**config.mk**
```make
export PLATFORM = asap7
export DESIGN_NAME = fsm_dispatch
export DESIGN_NICKNAME = d
export VERILOG_FILES = /design/src/rtl/fsm_dispatch.sv
export SDC_FILE = /design/constraint.sdc
export NUM_CORES = 1
export LEC_CHECK = 0
export ABC_AREA = 1
export BUFFER_PORTS_ARGS = -buffer_cell BUFx2_ASAP7_75t_R
export CAP_MARGIN = 20
export CORE_MARGIN = 2
export CORE_UTILIZATION = 48
export CORNER = BC
export DETAILED_ROUTE_END_ITERATION = 12
export PLACE_DENSITY_LB_ADDON = 0.05
export SETUP_SLACK_MARGIN = 5.0
export SYNTH_ARGS = -nofsm -noshare
export SYNTH_HDL_FRONTEND = slang
export SYNTH_SLANG_ARGS = --single-unit
```
**constraint.sdc**
```tcl
# times in ps, capacitances in fF
create_clock -name clk -period 350 [get_ports clk]
set_clock_uncertainty 20 [all_clocks]
set_input_delay 70 -clock clk [delete_from_list [all_inputs] [get_ports clk]]
set_output_delay 70 -clock clk [all_outputs]
set_load 10 [all_outputs]
```
**src/rtl/fsm_dispatch.sv**
```systemverilog
// Instruction dispatch controller: fetches a word, classifies its opcode and
// starts one execution sub-FSM, then waits for its completion or traps.
module fsm_dispatch #(
  parameter int TIMEOUT = 64
) (
  input  logic        clk,
  input  logic        rst_n,
  input  logic        run,
  input  logic [31:0] ins_in,
  input  logic        mem_ready,
  input  logic        done_alu,
  input  logic        done_mem,
  input  logic        done_branch,
  input  logic        done_fpu,
  input  logic        trap_clr,
  output logic        fetch_req,
  output logic [31:0] ins,
  output logic [31:0] code,
  output logic        start_alu,
  output logic        start_mem,
  output logic        start_branch,
  output logic        start_fpu,
  output logic        busy,
  output logic        illegal,
  output logic        timeout,
  output logic [15:0] retired
);

  typedef enum logic [2:0] {S_IDLE, S_FETCH, S_DECODE, S_DISPATCH, S_WAIT, S_TRAP} state_e;
  typedef enum logic [1:0] {C_ALU, C_MEM, C_BR, C_FPU} cls_e;

  localparam logic [7:0] CNT_MAX = 8'(TIMEOUT - 1);

  state_e      state_q, state_d;
  cls_e        cls_q, cls_d, dec_cls;
  logic [31:0] ins_q, ins_d, code_q, code_d;
  logic [7:0]  cnt_q, cnt_d;
  logic [15:0] ret_d;
  logic [15:0] retired_q;
  logic        ill_q, ill_d, tmo_q, tmo_d;
  logic        dec_legal, done_sel;

  // Opcode classification works on ins[6:2] once ins[1:0] is known to be 2'b11.
  always_comb begin
    dec_legal = 1'b1;
    dec_cls   = C_ALU;
    if (ins_q[1:0] != 2'b11) begin
      dec_legal = 1'b0;
    end else begin
      case (ins_q[6:2])
        5'b01100, 5'b00100, 5'b01110, 5'b00110, 5'b01101, 5'b00101: dec_cls = C_ALU;
        5'b00000, 5'b01000, 5'b00001, 5'b01001:                     dec_cls = C_MEM;
        5'b11000, 5'b11011, 5'b11001:                               dec_cls = C_BR;
        5'b10100, 5'b10000, 5'b10001, 5'b10010, 5'b10011:           dec_cls = C_FPU;
        default:                                                    dec_legal = 1'b0;
      endcase
    end
  end

  always_comb begin
    case (cls_q)
      C_ALU:   done_sel = done_alu;
      C_MEM:   done_sel = done_mem;
      C_BR:    done_sel = done_branch;
      default: done_sel = done_fpu;
    endcase
  end

  always_comb begin
    state_d = state_q;
    cls_d   = cls_q;
    ins_d   = ins_q;
    code_d  = code_q;
    cnt_d   = cnt_q;
    ret_d   = retired_q;
    ill_d   = ill_q;
    tmo_d   = tmo_q;
    case (state_q)
      S_IDLE: if (run) state_d = S_FETCH;
      S_FETCH: begin
        if (mem_ready) begin
          ins_d   = ins_in;
          code_d  = 32'd1 << ins_in[6:2];
          state_d = S_DECODE;
        end
      end
      S_DECODE: begin
        if (dec_legal) begin
          cls_d   = dec_cls;
          state_d = S_DISPATCH;
        end else begin
          ill_d   = 1'b1;
          state_d = S_TRAP;
        end
      end
      S_DISPATCH: begin
        cnt_d   = 8'd0;
        state_d = S_WAIT;
      end
      S_WAIT: begin
        // An accepted done on the last counted cycle still retires.
        if (done_sel) begin
          ret_d   = retired_q + 16'd1;
          state_d = run ? S_FETCH : S_IDLE;
        end else if (cnt_q == CNT_MAX) begin
          tmo_d   = 1'b1;
          state_d = S_TRAP;
        end else begin
          cnt_d = cnt_q + 8'd1;
        end
      end
      S_TRAP: begin
        if (trap_clr) begin
          ill_d   = 1'b0;
          tmo_d   = 1'b0;
          state_d = S_IDLE;
        end
      end
      default: state_d = S_IDLE;
    endcase
  end

  always_ff @(posedge clk or negedge rst_n) begin
    if (!rst_n) begin
      state_q   <= S_IDLE;
      cls_q     <= C_ALU;
      ins_q     <= 32'd0;
      code_q    <= 32'd0;
      cnt_q     <= 8'd0;
      retired_q <= 16'd0;
      ill_q     <= 1'b0;
      tmo_q     <= 1'b0;
    end else begin
      state_q   <= state_d;
      cls_q     <= cls_d;
      ins_q     <= ins_d;
      code_q    <= code_d;
      cnt_q     <= cnt_d;
      retired_q <= ret_d;
      ill_q     <= ill_d;
      tmo_q     <= tmo_d;
    end
  end

  // Handshake outputs come straight from registered state so they never glitch.
  assign fetch_req    = (state_q == S_FETCH);
  assign busy         = (state_q != S_IDLE) && (state_q != S_TRAP);
  assign start_alu    = (state_q == S_DISPATCH) && (cls_q == C_ALU);
  assign start_mem    = (state_q == S_DISPATCH) && (cls_q == C_MEM);
  assign start_branch = (state_q == S_DISPATCH) && (cls_q == C_BR);
  assign start_fpu    = (state_q == S_DISPATCH) && (cls_q == C_FPU);
  assign ins          = ins_q;
  assign code         = code_q;
  assign retired      = retired_q;
  assign illegal      = ill_q;
  assign timeout      = tmo_q;

endmodule

```
# == After elaboration in Yosys (flattened, before gate mapping) ==
# Index checks and enable logic that the tools add are counted.
# op_classes
n_addsub,2
eq_ne,36
n_shift,1
mux,22
n_reduce_logical,23
# op_table
op,count
"equality test 5 bit, second input constant",8
"<< shifter 1 x 5 -> 32 bit, first input constant",1
"equality test 5 x 4 -> 1 bit, second input constant",5
two-way mux 3 bit,6
one-hot mux 3 bit (6 select lines),1
OR reduction 18 bit,1
"adder 16 x 1 -> 16 bit, second input constant",1
two-way mux 8 bit,2
"!= test 2 bit, second input constant",8
one-hot mux 8 bit (2 select lines),1
"equality test 5 x 3 -> 1 bit, second input constant",3
"adder 8 x 1 -> 8 bit, second input constant",1
"equality test 8 x 6 -> 1 bit, second input constant",1
AND reduction 4 bit,2
two-way mux 1 bit,7
"equality test 3 x 2 -> 1 bit, second input constant",2
"equality test 3 bit, second input constant",2
"!= test 3 bit, second input constant",2
one-hot mux 2 bit (3 select lines),1
AND reduction 2 bit,3
AND reduction 3 bit,2
nonzero test 2 bit,3
"equality test 5 x 1 -> 1 bit, second input constant",1
logical AND 1 bit,5
other kinds (13),15
# totals
reg_bits,95
inputBits,41
out_inout_bits,88
word_cells,92

# == Depth between registers and ports, before layout ==
# Gate-level depths: netlist of run 1.
# depth
word_depth,6
depth_mapped,8

# == Least setup slack after synthesis of run 1 ==
# OpenSTA, ideal clock, no wires.
# synth_timing
path_kind,reg-to-output
start,register state_q[1]
end,output port start_branch
t_arrival_ps,147.7
path_slack_ps,112.3
stages_incl_launch_ff,5
n_path_buf,0
cell_sequence,DFFASRHQNx1 > INVx1 > AND3x1 > INVx1 > NOR2x1
# synth_via
elab_chain_cells,2
# synth_rtl
element,line,source
start: declaration,34,"state_e state_q, state_d;"
start signal: assignment,134,state_q <= state_d;
equality test 3 x 2 -> 1 bit,150,assign start_branch = (state_q == S_DISPATCH) && (cls_q == C_BR);
logical AND 1 bit,150,
end: declaration,21,"output logic start_branch,"
# No other way between the ends.

# == Final worst setup path of run 1 ==
# layout_timing
start,register state_q[0]
end,output port start_branch
# The elaborated chain is that of the path after synthesis.

==> impl_metrics.sql, run 1 <==
INSERT INTO impl_metrics (metric_group, metric, value, unit) VALUES
('routing', 'vias_per_cell', '6.45', ''),
('global_route', 'track_usage', '0.0743', ''),
('cts', 'cts_setup_buffers', '0', ''),
('yosys', 'syn_inst', '508', ''),
('cts', 'number_of_buffers_on_the_longest_clock_path', '2', ''),
('cts', 'cts-buffers-inserted', '9', ''),
('floorplanning', 'die_footprint', '263', 'sq um'),
('timing', 'period_minus_slack', '308', 'ps'),
('routing', 'ant_nets', '0', ''),
('yosys', 'ys_warn_count', '1', ''),
('worst_hold_path', 'hp-class', 'in2reg', ''),
('critical_path', 'endpoint_type_of_the_worst_setup_path', 'output port', ''),
('critical_path', 'timing.critical_path.cells', 'INVx2, AND3x1, INVx1, NOR2x1, BUFx2', ''),
('layout', 'finish.instance_area', '88.2', 'sq um'),
('routing', 'dr.pass1.iters', '4', ''),
('placed_design', 'placement.io_buffers', '128', ''),
('cts', 'clock-sinks', '95', ''),
('floorplanning', 'floorplan.io_pins', '129', ''),
('timing', 'slew_viol_final', '0', ''),
('layout', 'area_growth_syn_to_layout', '23.0', '%'),
('cts', 'post_cts.resized_instances', '0', ''),
('yosys', 'fraction_of_the_yosys_area_taken_by_sequential_cells', '0.502', ''),
('cts', 'holdBufCountCts', '0', ''),
('status', 'run_status', 'completed', ''),
('critical_path', 'cp_max_fo', '8', ''),
('timing', 'period_share', '0.881', ''),
('floorplanning', 'rows', '44', ''),
('timing', 'measured_slew_at_the_worst_slew_check_pin', '140', 'ps'),
('critical_path', 'worst_path_largest_cell_delay', '63', 'ps'),
('placed_design', 'placed_area', '86.2', 'sq um'),
('layout', 'multi_input_area', '28.6', 'sq um'),
('critical_path', 'critical_path.top_delay_family', 'flip-flops', ''),
('critical_path', 'worst_path_max_delay_cell', 'DFFASRHQNx1_ASAP7_75t_R', ''),
('layout', 'drive_above_1_share', '0.246', ''),
('yosys', 'synthMostInstantiatedCell', 'INVx1_ASAP7_75t_R', ''),
('layout', 'insertedDiodeCount', '0', ''),
('timing', 'rsz0062_at_grt', 'no', ''),
('cts', 'path_clk_slew', '20', 'ps'),
('power', 'power.ir.vdd_worst', '4.71', 'mV'),
('yosys', 'post_synthesis_cell_type_with_the_largest_combined_area', 'DFFASRHQNx1_ASAP7_75t_R', ''),
('placed_design', 'place_hpwl', '1250', 'microns'),
('power', 'p_total', '1910', 'uW'),
('power', 'power.leakage', '0.0403', 'uW'),
('power', 'power_density', '21600', 'nW/um^2'),
('routing', 'wl_per_cell', '1.97', 'microns'),
('global_route', 'grt_max_degree', '51', ''),
('timing', 'max_freq', '3240', 'MHz'),
('yosys', 'synth_ff_type', 'DFFASRHQNx1_ASAP7_75t_R', ''),
('run', 'max_cap_violations', '0', ''),
('layout', 'register_area', '36.0', 'sq um'),
('floorplanning', 'floorplan.die.height', '16.2', 'microns'),
('layout', 'final.fill_count', '823', ''),
('floorplanning', 'core_area', '144', 'sq um'),
('yosys', 'yosys.cell_types.count', '30', ''),
('yosys', 'synth-seq-cells', '95', ''),
('yosys', 'post_synth_main_area_contributors', 'DFFASRHQNx1_ASAP7_75t_R (50%), INVx1_ASAP7_75t_R (6.5%), AND3x1_ASAP7_75t_R (6.1%)', ''),
('global_route', 'grt_first_pass_wirelength', '2520', 'microns'),
('cts', 'cts-root-buf', 'BUFx4_ASAP7_75t_R', ''),
('routing', 'drt_wl_total', '1610', 'microns'),
('cts', 'htreeDepth', '3', ''),
('critical_path', 'timing.critical_path.required', '260', 'ps'),
('cts', 'insertion_delay', '49', 'ps'),
('timing', 'fin_setup_tns', '0', 'ps'),
('critical_path', 'startpoint_type_of_the_worst_setup_path', 'register', ''),
('critical_path', 'critical_path_start_end_classification', 'reg2out', ''),
('timing', 'max_slew_margin', '0.561', ''),
('critical_path', 'cp_data_arrival_time', '218', 'ps'),
('layout', 'nets', '763', ''),
('routing', 'total_number_of_vias', '5253', ''),
('global_route', 'remaining_global_route_overflow', '0', ''),
('routing', 'drcViolationCount', '0', '');
## layout by cell type (no fill, tap or decap), types with 2 or more instances in the layout
cell type                  n
NAND3x1_ASAP7_75t_R       10
BUFx4_ASAP7_75t_R          9
OAI21x1_ASAP7_75t_R       11
AOI21x1_ASAP7_75t_R       13
OR4x1_ASAP7_75t_R          4
BUFx8_ASAP7_75t_R          2
BUFx3_ASAP7_75t_R          3
BUFx2_ASAP7_75t_R        128
AO21x1_ASAP7_75t_R        46
TIEHIx1_ASAP7_75t_R       95
AO22x1_ASAP7_75t_R         9
AND4x1_ASAP7_75t_R         4
INVx3_ASAP7_75t_R          2
NOR2x1_ASAP7_75t_R        24
XOR2x2_ASAP7_75t_R        12
AND3x1_ASAP7_75t_R        50
INVx1_ASAP7_75t_R        107
NOR3x1_ASAP7_75t_R         5
INVx2_ASAP7_75t_R          3
NAND2x1_ASAP7_75t_R       49
AND2x2_ASAP7_75t_R         7
BUFx6f_ASAP7_75t_R         2
OA21x2_ASAP7_75t_R         2
BUFx12_ASAP7_75t_R         2
AO32x1_ASAP7_75t_R        24
NOR2x2_ASAP7_75t_R         2
DFFASRHQNx1_ASAP7_75t_R   95
## sequential cells by signal, indices dropped and copies added, names as in the netlist
name	flops
cls_q	2
retired	16
cnt_q	8
code	32
timeout	1
illegal	1
ins	32
state_q	3
## per-layer routing
metal / GRT usage / vias up / wire (microns)
M1: - / 1971 / -
M2: 0.158 / 2854 / 572
M3: 0.143 / 343 / 752
M4: 0.0361 / 85 / 194
M5: 0.0281 / 0 / 87
M6: 0 / 0 / 0
M7: 0 / - / 0
## power by group
group          internal [uW]  switching, uW
logic                    312            756
registers                493           76.6
clock network            131            138
## metrics by stage
| step | hold slack [ps] | setup slack, ps | utilization | cells |
|---|---|---|---|---|
| detailed placement | 20.2 | 72.5 | 0.597 | 799 |
| global route | 17.5 | 33.0 | 0.611 | 815 |
| CTS | 18.0 | 40.6 | 0.611 | 815 |
| floorplan | 18.0 | 112 | - | 602 |
| global placement | 19.7 | 78.2 | 0.597 | 799 |
| finish | 20.1 | 41.8 | 0.611 | 815 |
## final timing paths
| path | slack [ps] | from | end | depth (start not counted) |
|---|---|---|---|---|
| worst max-delay path | 42 | state_q[0]$_DFFE_PN0P_ | start_branch | 5 |
| worst min-delay path | 20 | trap_clr | timeout$_DFFE_PN0P_ | 3 |
| worst max register to register | 68 | state_q[2]$_DFFE_PN0P_ | retired[4]$_DFFE_PN0P_ | 6 |
| worst min register to register | 20 | timeout$_DFFE_PN0P_ | timeout$_DFFE_PN0P_ | 1 |
| max in group asynchronous | 202 | rst_n | ins[10]$_DFFE_PN0P_ | 2 |
| min in group asynchronous | 22 | rst_n | cnt_q[2]$_DFFE_PN0P_ | 1 |
## worst register-to-register path: stages (launching register included)
cell and delay, ps:
DFFASRHQNx1_ASAP7_75t_R 60, INVx1_ASAP7_75t_R 19, AND3x1_ASAP7_75t_R 41, NAND3x1_ASAP7_75t_R 66, NOR2x1_ASAP7_75t_R 26, NAND2x1_ASAP7_75t_R 13
XOR2x2_ASAP7_75t_R 25
## area by class of cell
type | count | share of cell area
Inverter | 111 | 0.0559
Clock inverter | 3 | 0.00298
Sequential cell | 95 | 0.408
Tie cell | 95 | 0.0471
Timing Repair Buffer | 133 | 0.112
Multi-Input combinational cell | 277 | 0.325
Tap cell | 88 | 0.0291
Clock buffer | 13 | 0.0197
## cells by family (layout without fill, tap and decap cells)
kind of cell,after synthesis,count (layout),share of synthesized area
AO/OA/AOI/OAI,108,108,0.161
XOR/XNOR,13,13,0.0293
other,1,95,0.000610
AND/OR/NAND/NOR,156,156,0.210
buffers and inverters,135,260,0.0976
flip-flops,95,95,0.502
(Power assumes the default switching activity.)
==> run 2, diff against run 1 <==
Settings changed: CAP_MARGIN 20 to default, CORE_UTILIZATION 48 to 59.
==> run 2 against run 1 <==
  * Critical path depth decreased by 2
  * Core utilization increased by 13 points
  * Setup slack got worse by 4.9 ps
  * Clock power decreased by 12%
  * Sequential share of layout area increased by 0.32 points
  * Fmax decreased by 1.6%
  * First-iteration DRC count increased by 3.7%
  * Die area decreased by 14%
  * Via count increased by 0.40%
  * Design area decreased by 0.78%
  * Register-to-register slack about the same
  * Routed wire length decreased by 3.7%
  * Highest routed layer unchanged
==> impl_metrics.sql, run 2 (synthesized netlist as in run 1, its figures left out) <==
INSERT INTO impl_metrics (metric_group, metric, value, unit) VALUES
('power', 'power.leakage', '0.0398', 'uW'),
('layout', 'nets', '762', ''),
('placed_design', 'finalWeightedCongestion', '0.555', ''),
('critical_path', 'critical_path_start_end_classification', 'reg2out', ''),
('timing', 'rsz0062_at_grt', 'no', ''),
('cts', 'cts-buffers-inserted', '9', ''),
('global_route', 'grt_first_pass_wirelength', '2460', 'microns'),
('cts', 'clock-sinks', '95', ''),
('layout', 'mostFrequentLayoutCell', 'BUFx2_ASAP7_75t_R', ''),
('routing', 'wl_m3', '738', 'microns'),
('routing', 'drcViolationCount', '0', ''),
('global_route', 'track_usage', '0.0824', ''),
('cts', 'cts_setup_buffers', '0', ''),
('placed_design', 'placement.io_buffers', '128', ''),
('floorplanning', 'floorplan.die.height', '15.0', 'microns'),
('floorplanning', 'initial_utilization', '0.606', ''),
('worst_hold_path', 'hp-class', 'in2async', ''),
('critical_path', 'endpoint_type_of_the_worst_setup_path', 'output port', ''),
('cts', 'insertion_delay', '49', 'ps'),
('routing', 'drt-initial-drc-count', '196', ''),
('layout', 'insertedDiodeCount', '0', ''),
('cts', 'cts-root-buf', 'BUFx4_ASAP7_75t_R', ''),
('layout', 'drive_above_1_share', '0.245', ''),
('cts', 'htreeDepth', '3', ''),
('floorplanning', 'floorplan.io_pins', '129', ''),
('critical_path', 'cp_max_fo', '15', ''),
('cts', 'post_cts.resized_instances', '0', ''),
('routing', 'total_number_of_vias', '5274', ''),
('critical_path', 'timing.critical_path.required', '260', 'ps'),
('timing', 'hold_violations', '0', ''),
('power', 'power.share.switching', '0.518', ''),
('power', 'comb_power_share', '0.569', ''),
('timing', 'slew_viol_final', '0', ''),
('routing', 'dr.pass1.iters', '4', ''),
('global_route', 'grt_max_degree', '78', ''),
('critical_path', 'startpoint_type_of_the_worst_setup_path', 'register', ''),
('timing', 'max_freq', '3190', 'MHz'),
('power', 'p_total', '1870', 'uW'),
('floorplanning', 'core_area', '118', 'sq um'),
('power', 'power.net_switching', '969', 'uW'),
('timing', 'period_minus_slack', '313', 'ps'),
('status', 'run_status', 'completed', ''),
('power', 'power.sequential.fraction', '0.304', ''),
('cts', 'path_clk_slew', '21', 'ps'),
('floorplanning', 'chipWidth', '15.0', 'microns'),
('cts', 'number_of_buffers_on_the_longest_clock_path', '2', ''),
('placed_design', 'placed_cells', '790', ''),
('cts', 'cts_tree', 'built', ''),
('placed_design', 'place_hpwl', '1200', 'microns'),
('routing', 'top_layer', 'M5', ''),
('routing', 'drt_wl_total', '1550', 'microns'),
('routing', 'vias_per_cell', '6.54', ''),
('cts', 'holdBufCountCts', '0', ''),
('floorplanning', 'die_footprint', '226', 'sq um'),
('layout', 'layout.cells.most_common_list', 'BUFx2_ASAP7_75t_R (129), INVx1_ASAP7_75t_R (107), DFFASRHQNx1_ASAP7_75t_R (95), TIEHIx1_ASAP7_75t_R (95), AND3x1_ASAP7_75t_R (50)', ''),
('power', 'power.ir.vdd_worst', '11.7', 'mV'),
('timing', 'period_share', '0.895', ''),
('global_route', 'first_global_vias', '4923', ''),
('power', 'share_clk_of_total_power', '0.127', ''),
('timing', 'setup_viol_count_final', '0', ''),
('power', 'power_density', '21400', 'nW/um^2'),
('routing', 'ant_nets', '0', ''),
('routing', 'wl_m4', '204', 'microns'),
('timing', 'measured_slew_at_the_worst_slew_check_pin', '159', 'ps'),
('critical_path', 'cp_data_arrival_time', '223', 'ps'),
('timing', 'max_slew_margin', '0.503', ''),
('run', 'max_cap_violations', '0', ''),
('layout', 'final_cells', '806', ''),
('routing', 'wl_per_cell', '1.92', 'microns'),
('floorplanning', 'rows', '40', ''),
('global_route', 'remaining_global_route_overflow', '0', ''),
('timing', 'fin_setup_tns', '0', 'ps'),
('routing', 'routedLengthm2', '514', 'microns'),
('power', 'internal_power', '904', 'uW'),
('layout', 'area_growth_syn_to_layout', '22.0', '%');
-- run 2: final cells by class --
| class | instances | area [sq um] |
|---|---|---|
| Multi-Input combinational cell | 277 | 28.6 |
| Tie cell | 95 | 4.16 |
| Clock inverter | 4 | 0.350 |
| Fill cell | 622 | 30.9 |
| Tap cell | 80 | 2.33 |
| Timing Repair Buffer | 132 | 9.74 |
| Sequential cell | 95 | 36.0 |
| Clock buffer | 12 | 1.34 |
| Inverter | 111 | 4.93 |
-- run 2: power by group through the flow --
stage | Sequential (uW) | Combinational (uW) | Clock [uW]
5_1_grt | 577 | 1100 | 251
3_3_place_gp | 578 | 1060 | 0
3_5_place_dp | 581 | 1070 | 0
4_1_cts | 570 | 1070 | 239
6_report | 570 | 1070 | 237
2_1_floorplan | 558 | 910 | 0
-- run 2: through the flow --
step                setup WS, ps   util  cell area (sq um)  hold slack [ps]
finish                      36.9  0.739               87.5             5.66
floorplan                    112      -               75.8             18.0
global route                28.6  0.739               87.5             3.14
CTS                         36.5  0.739               87.5             5.60
global placement            79.1  0.725               85.8             19.4
detailed placement          75.5  0.725               85.8             20.2
-- run 2: final timing paths --
check	cells past startpoint	end	slack, ps	start
setup / recovery	3	fetch_req	37	state_q[0]$_DFFE_PN0P_
hold / removal	1	retired[14]$_DFFE_PN0P_	6	rst_n
setup reg to reg	6	retired[4]$_DFFE_PN0P_	69	state_q[2]$_DFFE_PN0P_
hold reg to reg	1	timeout$_DFFE_PN0P_	19	timeout$_DFFE_PN0P_
max in group asynchronous	2	code[18]$_DFFE_PN0P_	216	rst_n
min in group clk	1	timeout$_DFFE_PN0P_	19	timeout$_DFFE_PN0P_
-- run 2: critical path, stage by stage (launching register included) --
cell	delay, ps
DFFASRHQNx1_ASAP7_75t_R	63
INVx2_ASAP7_75t_R	16
AND3x1_ASAP7_75t_R	52
BUFx2_ASAP7_75t_R	38
-- run 2: metal layers --
layer  up-vias  global-route usage
M6           0                   0
M4          98              0.0422
M1        1969                   -
M5           0              0.0361
M3         409               0.160
M2        2798               0.168
M7           -                   0
==> run 3, diff against run 2 <==
Settings changed: CORE_UTILIZATION 59 to 25, REMOVE_ABC_BUFFERS from default to 1, SETUP_SLACK_MARGIN 5.0 to 40.0.
==> run 3 against run 2 <==
  * Global-route usage down 3.0 points
  * Power up 1.6%
  * Sequential power down 1%
  * Largest cell class unchanged
==> impl_metrics.sql, run 3 (synthesized netlist as in run 1, its figures left out) <==
INSERT INTO impl_metrics (metric_group, metric, value, unit) VALUES
('critical_path', 'r2r_end', 'cnt_q[3]$_DFFE_PN0P_', ''),
('routing', 'drt-initial-drc-count', '89', ''),
('worst_hold_path', 'hp-class', 'in2async', ''),
('timing', 'slew_viol_final', '0', ''),
('critical_path', 'reg2reg_setup_slack', '73', 'ps'),
('floorplanning', 'chipWidth', '20.9', 'microns'),
('critical_path', 'worstReg2RegStart', 'state_q[2]$_DFFE_PN0P_', ''),
('critical_path', 'path_buf_inv', '3', ''),
('cts', 'number_of_buffers_on_the_longest_clock_path', '2', ''),
('power', 'power.leakage', '0.0405', 'uW'),
('routing', 'drcViolationCount', '0', ''),
('power', 'power_density', '21100', 'nW/um^2'),
('timing', 'rsz0062_at_grt', 'no', ''),
('layout', 'nets', '769', ''),
('cts', 'clock-sinks', '95', ''),
('layout', 'drive_above_1_share', '0.255', ''),
('layout', 'finish.instance_area', '90.3', 'sq um'),
('status', 'run_status', 'completed', ''),
('routing', 'vias_per_cell', '6.18', ''),
('timing', 'worst_hold_slack', '12.0', 'ps'),
('critical_path', 'worst_path_max_delay_cell', 'DFFASRHQNx1_ASAP7_75t_R', ''),
('layout', 'final.fill_count', '1412', ''),
('cts', 'path_clk_slew', '23', 'ps'),
('timing', 'period_minus_slack', '296', 'ps'),
('placed_design', 'finalWeightedCongestion', '0.535', ''),
('timing', 'setup_viol_count_final', '0', ''),
('global_route', 'grt_first_pass_wirelength', '2860', 'microns'),
('layout', 'insertedDiodeCount', '0', ''),
('timing', 'period_share', '0.847', ''),
('layout', 'layout.cells.most_common_list', 'BUFx2_ASAP7_75t_R (129), INVx1_ASAP7_75t_R (106), DFFASRHQNx1_ASAP7_75t_R (95), TIEHIx1_ASAP7_75t_R (95)', ''),
('cts', 'cts_tree', 'built', ''),
('routing', 'total_number_of_vias', '5297', ''),
('placed_design', 'place_hpwl', '1420', 'microns'),
('layout', 'register_area', '36.0', 'sq um'),
('timing', 'max_slew_margin', '0.584', ''),
('critical_path', 'r2r.worst_path.cells', '7', ''),
('layout', 'multi_input_area', '28.7', 'sq um'),
('critical_path', 'startpoint_type_of_the_worst_setup_path', 'register', ''),
('global_route', 'grt_max_degree', '58', ''),
('critical_path', 'timing.critical_path.cells', 'INVx1, AND3x1, INVx2, NOR2x1, BUFx2', ''),
('routing', 'dr.pass1.iters', '5', ''),
('floorplanning', 'initial_utilization', '0.254', ''),
('critical_path', 'cp_max_fo', '5', ''),
('critical_path', 'critical_path.top_delay_family', 'buffers and inverters', ''),
('cts', 'insertion_delay', '51', 'ps'),
('floorplanning', 'floorplan.io_pins', '129', ''),
('floorplanning', 'core_area', '282', 'sq um'),
('global_route', 'first_global_vias', '5000', ''),
('global_route', 'track_usage', '0.0525', ''),
('timing', 'measured_slew_at_the_worst_slew_check_pin', '133', 'ps'),
('floorplanning', 'rows', '62', ''),
('floorplanning', 'floorplan.die.height', '20.9', 'microns'),
('run', 'max_cap_violations', '0', ''),
('placed_design', 'placement.io_buffers', '128', ''),
('cts', 'htreeDepth', '3', ''),
('critical_path', 'endpoint_type_of_the_worst_setup_path', 'output port', ''),
('timing', 'hold_violations', '0', ''),
('placed_design', 'placed_area', '87.5', 'sq um'),
('layout', 'area_growth_syn_to_layout', '25.9', '%'),
('routing', 'drt_wl_total', '1890', 'microns'),
('routing', 'ant_nets', '0', ''),
('floorplanning', 'die_footprint', '438', 'sq um'),
('critical_path', 'timing.critical_path.required', '260', 'ps'),
('critical_path', 'worst_path_largest_cell_delay', '48', 'ps'),
('cts', 'cts-root-buf', 'BUFx4_ASAP7_75t_R', ''),
('critical_path', 'cp_data_arrival_time', '206', 'ps'),
('power', 'power.ir.vdd_worst', '5.62', 'mV'),
('timing', 'max_freq', '3370', 'MHz'),
('layout', 'mostFrequentLayoutCell', 'BUFx2_ASAP7_75t_R', ''),
('critical_path', 'critical_path_start_end_classification', 'reg2out', ''),
('cts', 'cts-buffers-inserted', '9', ''),
('routing', 'wl_per_cell', '2.21', 'microns'),
('global_route', 'remaining_global_route_overflow', '0', '');
[run 3: area by class of cell]
type	count	area share
clock buffers	9	0.0102
clock inverters	7	0.0173
inverters	111	0.0548
multi-input cells	277	0.318
flip-flops and latches	95	0.399
well taps	124	0.0401
tie cells	95	0.0460
repair buffers	139	0.115
[run 3: how the worst max path moves through the flow]
stage	depth (start not counted)	end	startpoint	slack, ps
2_1_floorplan	5	code[13]$_DFFE_PN0P_	state_q[0]$_DFFE_PN0P_	-85
3_3_place_gp	7	cnt_q[4]$_DFFE_PN0P_	state_q[2]$_DFFE_PN0P_	79
3_5_place_dp	7	cnt_q[3]$_DFFE_PN0P_	state_q[2]$_DFFE_PN0P_	75
4_1_cts	5	start_branch	state_q[1]$_DFFE_PN0P_	44
5_1_grt	5	start_branch	state_q[1]$_DFFE_PN0P_	43
6_report	5	start_branch	state_q[1]$_DFFE_PN0P_	54
[run 3: per-layer routing]
metal	track usage	routed length [microns]	vias to the layer above	share of wire
M1	-	-	1982	-
M2	0.114	747	2969	0.39
M3	0.0980	860	259	0.45
M4	0.0253	182	87	0.096
M5	0.0213	102	0	0.054
M6	0	0	0	0
M7	0	0	-	0
[run 3: through the flow]
stage / setup WS [ps] / util / TNS, ps / std cells / total power (uW)
after floorplan: -84.8 / - / -2679 / 578 / 1430
final: 53.6 / 0.320 / 0 / 857 / 1900
after CTS: 44.4 / 0.320 / 0 / 857 / 1930
after global placement: 79.4 / 0.310 / 0 / 838 / 1670
after detailed placement: 75.4 / 0.310 / 0 / 838 / 1670
after global routing: 43.4 / 0.320 / 0 / 857 / 1980
[run 3: report_power, final]
| part | switching [uW] | internal (uW) |
|---|---|---|
| combinational | 768 | 323 |
| sequential | 71.5 | 493 |
| clock | 168 | 79.8 |
[run 3: worst reg2reg max path: cells and delay by family, from the launching register on]
| kind | cells | stage delay (ps) |
|---|---|---|
| AOI/OAI and AO/OA | 1 | 46 |
| DFF | 1 | 60 |
| and+or+nand+nor | 4 | 95 |
| buffers and inverters | 2 | 43 |
[run 3: what timing repair did]
item                                   CTS  global route
pin swaps                                0             0
hold buffers                             1             0
endpoints found under the hold margin    3             0
resized for setup                        0             2
setup endpoints to repair                2             2
setup buffers                            2             0
gates cloned                             0             0
